--- config.mk ---
export PLATFORM = asap7
export DESIGN_NAME = run_sequencer
export DESIGN_NICKNAME = d
export VERILOG_FILES = /design/src/rtl/run_seq_pkg.sv /design/src/rtl/core_done_latch.sv /design/src/rtl/run_sequencer.sv
export SDC_FILE = /design/constraint.sdc
export NUM_CORES = 1
export LEC_CHECK = 0
export ABC_AREA = 1
export ABC_CLOCK_PERIOD_IN_PS = 610
export BUFFER_PORTS_ARGS = -buffer_cell BUFx4_ASAP7_75t_R
export CAP_MARGIN = 20
export CELL_PAD_IN_SITES_DETAIL_PLACEMENT = 0
export CELL_PAD_IN_SITES_GLOBAL_PLACEMENT = 1
export CORE_UTILIZATION = 50
export CORNER = BC
export DETAILED_ROUTE_END_ITERATION = 8
export GPL_ROUTABILITY_DRIVEN = 0
export PLACE_DENSITY_LB_ADDON = 0.1
export SLEW_MARGIN = 5
export SYNTH_ARGS = -nofsm -noshare
export SYNTH_HDL_FRONTEND = slang
export SYNTH_SLANG_ARGS = --single-unit
--- constraint.sdc ---
# times in ps, capacitances in fF
create_clock -name i_clock -period 610 [get_ports i_clock]
set_input_delay 30.5 -clock i_clock [delete_from_list [all_inputs] [get_ports i_clock]]
set_output_delay 30.5 -clock i_clock [all_outputs]
set_load 0.5 [all_outputs]
--- src/rtl/run_seq_pkg.sv ---
// Shared types and constants for the run sequencer.
package run_seq_pkg;

  // Sequencer phases.
  typedef enum logic [2:0] {
    StIdle,
    StCoreRst,
    StRun,
    StVga,
    StDone
  } run_state_e;

  // RUN-cycle counter type.
  typedef logic [31:0] count_t;

  // Saturation ceiling for the RUN-cycle counter.
  localparam count_t CountSat = 32'hFFFF_FFFF;

  // Increment that sticks at the ceiling instead of wrapping.
  function automatic count_t sat_inc(input count_t value);
    return (value == CountSat) ? value : value + 32'd1;
  endfunction

endpackage

--- src/rtl/core_done_latch.sv ---
// Sticky per-core completion flag: set by a qualified done, cleared on a new run or reset.
module core_done_latch (
  input  logic i_clock,
  input  logic i_reset,
  input  logic i_clear,
  input  logic i_set,
  output logic o_done
);

  logic r_done;

  // Clear has priority so a fresh run always starts with the flag low.
  always_ff @(posedge i_clock) begin
    if (i_reset || i_clear) begin
      r_done <= 1'b0;
    end else if (i_set) begin
      r_done <= 1'b1;
    end
  end

  assign o_done = r_done;

endmodule

--- src/rtl/run_sequencer.sv ---
// Sequences CPU cores through reset and run, then launches one VGA frame scan-out.
// Optional watchdog: define RUN_SEQ_WATCHDOG_EN to abort a RUN phase that exceeds
// TIMEOUT_CYCLES; without it o_timeout is tied low and no comparator exists.
module run_sequencer
  import run_seq_pkg::*;
#(
  parameter int unsigned NUM_CORES      = 2,
  parameter int unsigned WAIT_ALL       = 1,
  parameter int unsigned RST_CYCLES     = 4,
  parameter int unsigned TIMEOUT_CYCLES = 1000000
) (
  input  logic                 i_clock,
  input  logic                 i_reset,
  input  logic                 i_start,
  input  logic [NUM_CORES-1:0] i_core_done,
  output logic [NUM_CORES-1:0] o_core_rst,
  output logic [NUM_CORES-1:0] o_core_en,
  output logic                 o_vga_start,
  input  logic                 i_vga_done,
  output logic                 o_busy,
  output logic                 o_finished,
  output logic                 o_timeout,
  output logic [31:0]          o_cycle_count
);

  localparam logic [7:0] RstLast = 8'(RST_CYCLES - 1);

  run_state_e           r_state;
  run_state_e           w_state_d;
  logic [7:0]           r_rst_cnt;
  logic [7:0]           w_rst_cnt_d;
  count_t               r_count;
  count_t               w_count_d;
  count_t               w_count_inc;
  logic                 r_vga_start;
  logic                 w_vga_start_d;
  logic                 w_clear;
  logic                 w_run_exit;
  logic [NUM_CORES-1:0] w_latch_set;
  logic [NUM_CORES-1:0] w_latched;
  logic [NUM_CORES-1:0] w_done_now;

  // Per-core sticky done flags; only a done seen during RUN counts.
  for (genvar g = 0; g < NUM_CORES; g++) begin : g_latch
    assign w_latch_set[g] = (r_state == StRun) && i_core_done[g];

    core_done_latch u_latch (
      .i_clock (i_clock),
      .i_reset (i_reset),
      .i_clear (w_clear),
      .i_set   (w_latch_set[g]),
      .o_done  (w_latched[g])
    );
  end

  // Include this cycle's done so exit and latching happen on the same edge.
  assign w_done_now  = w_latched | i_core_done;
  assign w_run_exit  = (WAIT_ALL != 0) ? (&w_done_now) : (|w_done_now);
  assign w_count_inc = sat_inc(r_count);

`ifdef RUN_SEQ_WATCHDOG_EN
  logic r_timeout;
  logic w_timeout_d;
`endif

  // State and datapath registers.
  always_ff @(posedge i_clock) begin
    if (i_reset) begin
      r_state     <= StIdle;
      r_rst_cnt   <= '0;
      r_count     <= '0;
      r_vga_start <= 1'b0;
`ifdef RUN_SEQ_WATCHDOG_EN
      r_timeout   <= 1'b0;
`endif
    end else begin
      r_state     <= w_state_d;
      r_rst_cnt   <= w_rst_cnt_d;
      r_count     <= w_count_d;
      r_vga_start <= w_vga_start_d;
`ifdef RUN_SEQ_WATCHDOG_EN
      r_timeout   <= w_timeout_d;
`endif
    end
  end

  // Next-state and per-state outputs.
  always_comb begin
    w_state_d     = r_state;
    w_rst_cnt_d   = r_rst_cnt;
    w_count_d     = r_count;
    w_vga_start_d = 1'b0;
    w_clear       = 1'b0;
    o_core_rst    = '0;
    o_core_en     = '0;
    o_busy        = 1'b1;
    o_finished    = 1'b0;
`ifdef RUN_SEQ_WATCHDOG_EN
    w_timeout_d   = r_timeout;
`endif

    unique case (r_state)
      StIdle, StDone: begin
        o_busy     = 1'b0;
        o_finished = (r_state == StDone);
        o_core_rst = (r_state == StIdle) ? '1 : '0;
        if (i_start) begin
          w_state_d   = StCoreRst;
          w_rst_cnt_d = '0;
          w_count_d   = '0;
          w_clear     = 1'b1;
`ifdef RUN_SEQ_WATCHDOG_EN
          w_timeout_d = 1'b0;
`endif
        end
      end

      StCoreRst: begin
        o_core_rst = '1;
        if (r_rst_cnt == RstLast) begin
          w_state_d = StRun;
        end else begin
          w_rst_cnt_d = r_rst_cnt + 8'd1;
        end
      end

      StRun: begin
        o_core_en = ~w_latched;
        w_count_d = w_count_inc;
`ifdef RUN_SEQ_WATCHDOG_EN
        // Watchdog abort skips scan-out entirely.
        if (w_count_inc >= count_t'(TIMEOUT_CYCLES)) begin
          w_timeout_d = 1'b1;
          w_state_d   = StDone;
        end else if (w_run_exit) begin
          w_state_d     = StVga;
          w_vga_start_d = 1'b1;
        end
`else
        if (w_run_exit) begin
          w_state_d     = StVga;
          w_vga_start_d = 1'b1;
        end
`endif
      end

      StVga: begin
        // A done level on the launch cycle belongs to a previous frame.
        if (!r_vga_start && i_vga_done) begin
          w_state_d = StDone;
        end
      end

      default: begin
        w_state_d = StIdle;
      end
    endcase
  end

  assign o_vga_start   = r_vga_start;
  assign o_cycle_count = r_count;

`ifdef RUN_SEQ_WATCHDOG_EN
  assign o_timeout = r_timeout;
`else
  assign o_timeout = 1'b0;
`endif

endmodule

==> metrics, run 1 <==
status=finished, final reports clean; setup TNS=0 ps; leak pwr=~36 nW; H-Tree Level Count=2; Die Y=12.4 um; Yosys warnings=1; unrepaired setup endpoints after global routing=false; Residual DRC=0; dominant cells by area after synthesis=DFFHQNx1, NAND3x1, NAND2x1; Slew HR=48.3%; largest net degree at the start of global routing=40; clock slew at reported path FFs=36 ps; Yosys reg bits=46; Setup CP Type=register to register; post-synthesis sequential area ratio=25.0%; dpl cells=551; average cell area after synthesis=0.120 sq um; vias in the first global route=3394; endpoints failing setup=0; pre-CTS WS=325 ps; critical path required time=around 650 ps; critical path arrival=around 340 ps; WL/cell=approximately 1.7 um; WL final=958 um; Site Rows=38; Crit. End Element=register; total number of vias=3543; Clock Latency Late Sink=45 ps; post-CTS setup buffers=0; PD cells=between 6000 and 7000 nW/um^2; CTS tree=built; Max Freq=3.38 GHz; worst slew pin tran=165 ps; Layout area overhead=10.6%; crit-path max FO=39; Post-synth top flop=DFFHQNx1; Synth cell types=28; post-synth top area share=25.0%; ys async rst share=0%; input/output buffers=between 40 and 50; crit-path cells=INVx1 -> AND3x1 -> BUFx3 -> AOI21x1 -> BUFx3 -> NAND3x1 -> AOI21x1; Synth Cell Area=53.8 sq um; final instance count without filler cells=559; core area=106 sq um; fin nets=488; setup ws final=314 ps; count of final hold-check violations=0; largest stage delay on the critical path=57 ps; # Max-Cap Violations=0; most frequent cells after synthesis=NAND2x1, INVx1, NOR2x1; Final period util=48.5%; Inserted Diodes=0; cell accounting for the most synthesized area=DFFHQNx1; layout cell share with drive strength beyond 1=roughly 20%; Ports=46; initial DRC count=65; post-DP HPWL=740 um; CTS Buf Count=5; Initial Utilization=between 50% and 60%; Final Max Slew Viols=0; chip width=12.4 um; post-synthesis cell count=between 400 and 500; CTS Hold Buffers Added=0; CTS sink count=46; Mapped Nets=about 450; Pre-antenna DRT Iters=2; worst hold path type=input pin to register; # resized after CTS=0; die area=approximately 150 sq um; CTS max path bufs=2; Period minus WS final=around 300 ps; global route overflow=0; clock root buffer=BUFx2; skew final=about 4.6 ps; first-pass GRT wire length=~1600 um; Layout Utilization=56.2%; DRT antenna net count=0; startpoint types=register; Via density=6.34; highest-delay cell along the critical path=DFFHQNx1; peak supply drop=4.02 mV; count leader, synth=NAND2x1; GRT Util Overall=8.09%
## critical path, delay by kind of cell, from the launching register on
family	cells	cell delay (ps)
compound gates	2	29
buf+inv	3	124
simple gates	2	56
flops	1	57
## sequential cells by signal, indices dropped and copies added, names as in the netlist
signal	cells
r_state	3
r_rst_cnt	8
o_cycle_count	32
g_latch.u_latch.o_done	2
o_vga_start	1
## cell families (layout without fill, tap and decap cells)
| family | Yosys count | in the layout | synth area share, % |
|---|---|---|---|
| and+or+nand+nor | 222 | 222 | 44.6 |
| xor gates and xnor gates | 14 | 14 | 4.18 |
| buffers and inverters | 87 | 122 | 9.87 |
| AOI/OAI and AO/OA | 78 | 78 | 16.3 |
| other | 1 | 1 | 0.0814 |
| DFF | 46 | 46 | 25.0 |
## routing by layer
metal / part of all wire, % / global-route usage, % / wire length (um) / up-vias
M7: 0 / 0 / 0 / -
M6: 0 / 0 / 0 / 0
M5: 2.7 / 1.91 / 26 / 0
M4: 6.1 / 2.37 / 58 / 27
M3: 45 / 15.1 / 432 / 113
M2: 46 / 20.2 / 442 / 1936
M1: - / - / - / 1467
## through the flow
stage | total power, mW | cell area, sq um | hold slack [ps]
after CTS | 0.362 | 59.5 | 4.20
after detailed placement | 0.276 | 58.3 | 37.8
final | 0.359 | 59.5 | 5.29
after global routing | 0.372 | 59.5 | 2.32
after global placement | 0.275 | 58.3 | 37.0
after floorplan | 0.271 | 53.8 | 35.3
## area by class of cell
class                      instances  area, sq um
clock buffer                       7         1.04
clock inverter                     1        0.102
fill                             632         46.4
inverter                          68         2.99
multi-input combinational        314         35.0
sequential                        46         13.4
tap                               76         2.22
tie                                1       0.0437
timing repair buffer              46         4.67
## path summary, 6_finish.rpt
check	from	end	slack, ps	depth (start not counted)
worst max register to register	r_state[1]	o_cycle_count[17]	314	7
worst min-delay path	i_core_done[1]	g_latch[1].u_latch.o_done	5	3
worst min register to register	g_latch[0].u_latch.o_done	g_latch[0].u_latch.o_done	40	1
worst max-delay path	r_state[1]	o_cycle_count[17]	314	7
## cells in the final DEF (no fill, tap or decap)
| cell | instances |
|---|---|
| OR5x1 | 1 |
| NOR2x2 | 4 |
| BUFx2 | 5 |
| NAND2x1 | 74 |
| BUFx24 | 1 |
| AND3x1 | 8 |
| NAND3x1 | 53 |
| BUFx3 | 2 |
| NOR2x1 | 63 |
| DFFHQNx1 | 46 |
| NAND3x2 | 1 |
| BUFx4 | 44 |
| AO21x1 | 9 |
| INVx5 | 1 |
| INVx1 | 67 |
| OAI21x1 | 20 |
| OA21x2 | 7 |
| OR3x1 | 1 |
| BUFx12 | 1 |
| INVx2 | 1 |
| NAND2x2 | 3 |
| AND2x2 | 10 |
| TIELOx1 | 1 |
| NOR3x1 | 1 |
| AOI21x1 | 41 |
| AO22x1 | 1 |
| OR2x2 | 3 |
| XOR2x2 | 14 |
## where the power goes
group          internal (mW)  leakage [nW]  switching (mW)  total [mW]
logic                 0.0425          27.3          0.0931       0.136
registers              0.125          7.57         0.00945       0.135
clock network         0.0459         0.984          0.0429      0.0888
No activity file was read; power rests on OpenSTA's default activity.
==> run 2: changes to the inputs <==
--- a/config.mk
+++ b/config.mk
@@ -5,13 +5,13 @@
 export SDC_FILE = /design/constraint.sdc
 export NUM_CORES = 1
 export LEC_CHECK = 0
-export ABC_AREA = 1
-export ABC_CLOCK_PERIOD_IN_PS = 610
+export ABC_AREA = 0
+export ABC_CLOCK_PERIOD_IN_PS = 240
 export BUFFER_PORTS_ARGS = -buffer_cell BUFx4_ASAP7_75t_R
 export CAP_MARGIN = 20
 export CELL_PAD_IN_SITES_DETAIL_PLACEMENT = 0
 export CELL_PAD_IN_SITES_GLOBAL_PLACEMENT = 1
-export CORE_UTILIZATION = 50
+export CORE_UTILIZATION = 41
 export CORNER = BC
 export DETAILED_ROUTE_END_ITERATION = 8
 export GPL_ROUTABILITY_DRIVEN = 0
==> constraint.sdc (replaced) <==
# times in ps, capacitances in fF
create_clock -name i_clock -period 240 [get_ports i_clock]
set_input_delay 12 -clock i_clock [delete_from_list [all_inputs] [get_ports i_clock]]
set_output_delay 12 -clock i_clock [all_outputs]
set_load 0.5 [all_outputs]
==> run 2 against run 1 <==
Net effect:
- worst setup slack lost 310 ps
- synthesized cell count shrank 24%
- first-iteration DRC count shrank 6.2%
- die area shrank 4.7%
- final cell count shrank 14%
- register-to-register slack lost 310 ps
- clock skew grew 0.39 ps
- largest cell class unchanged
==> metrics, run 2 <==
total number of vias=3485; Inserted Diodes=0; fillers=544; Yosys warnings=1; storage element area=13.4 sq um; unrepaired setup endpoints after global routing=false; CTS sink count=46; commonest non-fill, non-tap cell in the layout=INVx1; Initial Utilization=41.5%; global route overflow=0; initial DRC count=roughly 60; cell accounting for the most synthesized area=DFFHQNx1; layout cell share with drive strength beyond 1=35.3%; endpoints failing setup=0; Mapped Nets=346; Yosys reg bits=46; Final Max Slew Viols=0; core area=100 sq um; setup ws final=7.81 ps; grt M4 use=1.84%; P_int=0.573 mW; status=finished, final reports clean; count of final hold-check violations=0; pre-CTS WS=11.3 ps; Clk network pwr share=14.7%; leak pwr=32.6 nW; Synth cell types=34; GR peak layer=M2; Clock Latency Late Sink=43 ps; fin nets=410; startpoint types=register; post-synthesis cell count=340; first-pass GRT wire length=approximately 1600 um; input/output buffers=44; Post-synth top flop=DFFHQNx1; Setup CP Type=register to register; post-DP HPWL=734 um; vias in the first global route=3146; post-synth top area share=32.2%; Synth Cell Area=around 42 sq um; CTS max path bufs=2; largest net degree at the start of global routing=21; dominant cells by area after synthesis=DFFHQNx1, OR4x1, INVx1; Via density=7.28; Final period util=around 97%; DRT antenna net count=0; # Max-Cap Violations=0; Residual DRC=0; skew final=5.03 ps; CTS Buf Count=5; Ports=46; Switch Pwr=between 0.4 and 0.5 mW; chip width=12.1 um; Largest register FFs=32; GRT Util Overall=~8%; H-Tree Level Count=2; crit-path max FO=20; area of the multi-input gates=23.6 sq um; M2 Track Usage GR=20.1%; Flop pwr share=about 33%; CTS tree=built; Die Y=approximately 12 um; post-synthesis sequential area ratio=32.2%; average cell area after synthesis=0.122 sq um; worst slew pin tran=around 60 ps; worst hold path type=input pin to register; Pre-antenna DRT Iters=5; WL/cell=between 2 and 2.5 um; final instance count without filler cells=479; most frequent cells in the layout=INVx1, DFFHQNx1, BUFx4; Finished Cell Area=50.1 sq um; critical path arrival=about 270 ps; PD cells=between 15000 and 20000 nW/um^2; Tot Pwr=approximately 0.98 mW; Placed Area=49.1 sq um; clock slew at reported path FFs=32 ps; peak supply drop=5.44 mV; WL final=976 um; most frequent cells after synthesis=INVx1, DFFHQNx1, OR3x1; combinational share of power=52.4%; die area=146 sq um; Site Rows=37; Sw Share=41.5%; critical path required time=274 ps; clock root buffer=BUFx2; post-CTS setup buffers=0; dpl cells=around 470; count leader, synth=INVx1; GRT M3 Usage=around 15%; Max Freq=4.31 GHz; Period minus WS final=232 ps; setup TNS=0 ps; Slew HR=between 80 and 90%; Crit. End Element=register; ys async rst share=0%; Layout area overhead=20.3%
[run 2: power by group through the flow]
stage	Clock (mW)	Combinational, mW	Sequential, mW
6_report	0.144	0.512	0.322
5_1_grt	0.153	0.537	0.324
4_1_cts	0.146	0.512	0.322
3_5_place_dp	0	0.510	0.334
3_3_place_gp	0	0.511	0.334
2_1_floorplan	0	0.433	0.334
[run 2: stage by stage]
stage | util, % | hold WS, ps
after floorplan | - | 16.7
after global placement | 48.9 | 35.2
after detailed placement | 48.9 | 35.3
after CTS | 49.8 | 0.475
after global routing | 49.9 | 0.309
final | 49.9 | 0.785
[run 2: critical path: stages, from the launching register on]
cell and delay, ps:
DFFHQNx1 45, OR4x2 40, OR3x2 37, OAI21x1 26, BUFx6f 25, AO221x1 22, AND4x2 24
[run 2: timing repair]
item,CTS,global route
gates resized for setup,0,0
endpoints found under the hold margin,9,1
hold buffers,4,1
[run 2: final timing paths]
check	startpoint	end	slack (ps)	depth (start not counted)
max	o_cycle_count[2]	o_cycle_count[10]	8	6
min	i_core_done[0]	g_latch[0].u_latch.o_done	0.8	4
max reg2reg	o_cycle_count[2]	o_cycle_count[10]	8	6
min reg2reg	g_latch[1].u_latch.o_done	g_latch[1].u_latch.o_done	39	1
[run 2: cell families after synthesis]
| logic type | synth area share (%) |
|---|---|
| flip-flops | 32.2 |
| other | 0.105 |
| AO/OA/AOI/OAI | 30.9 |
| AND/OR/NAND/NOR | 25.9 |
| buffers and inverters | 10.9 |
[run 2: cell type report]
class                   count  share of cell area, %
multi-input cells         216                   47.2
flip-flops and latches     46                   26.8
repair buffers             83                   15.9
inverters                  51                   4.46
well taps                  74                   4.31
clock buffers               6                  0.961
clock inverters             2                  0.291
tie cells                   1                 0.0874
[run 2: layer usage]
layer / wire length (um) / vias to the layer above
M1: - / 1357
M2: 408 / 1883
M3: 463 / 207
M4: 75 / 38
M5: 28 / 0
M6: 0 / 0
M7: 0 / -
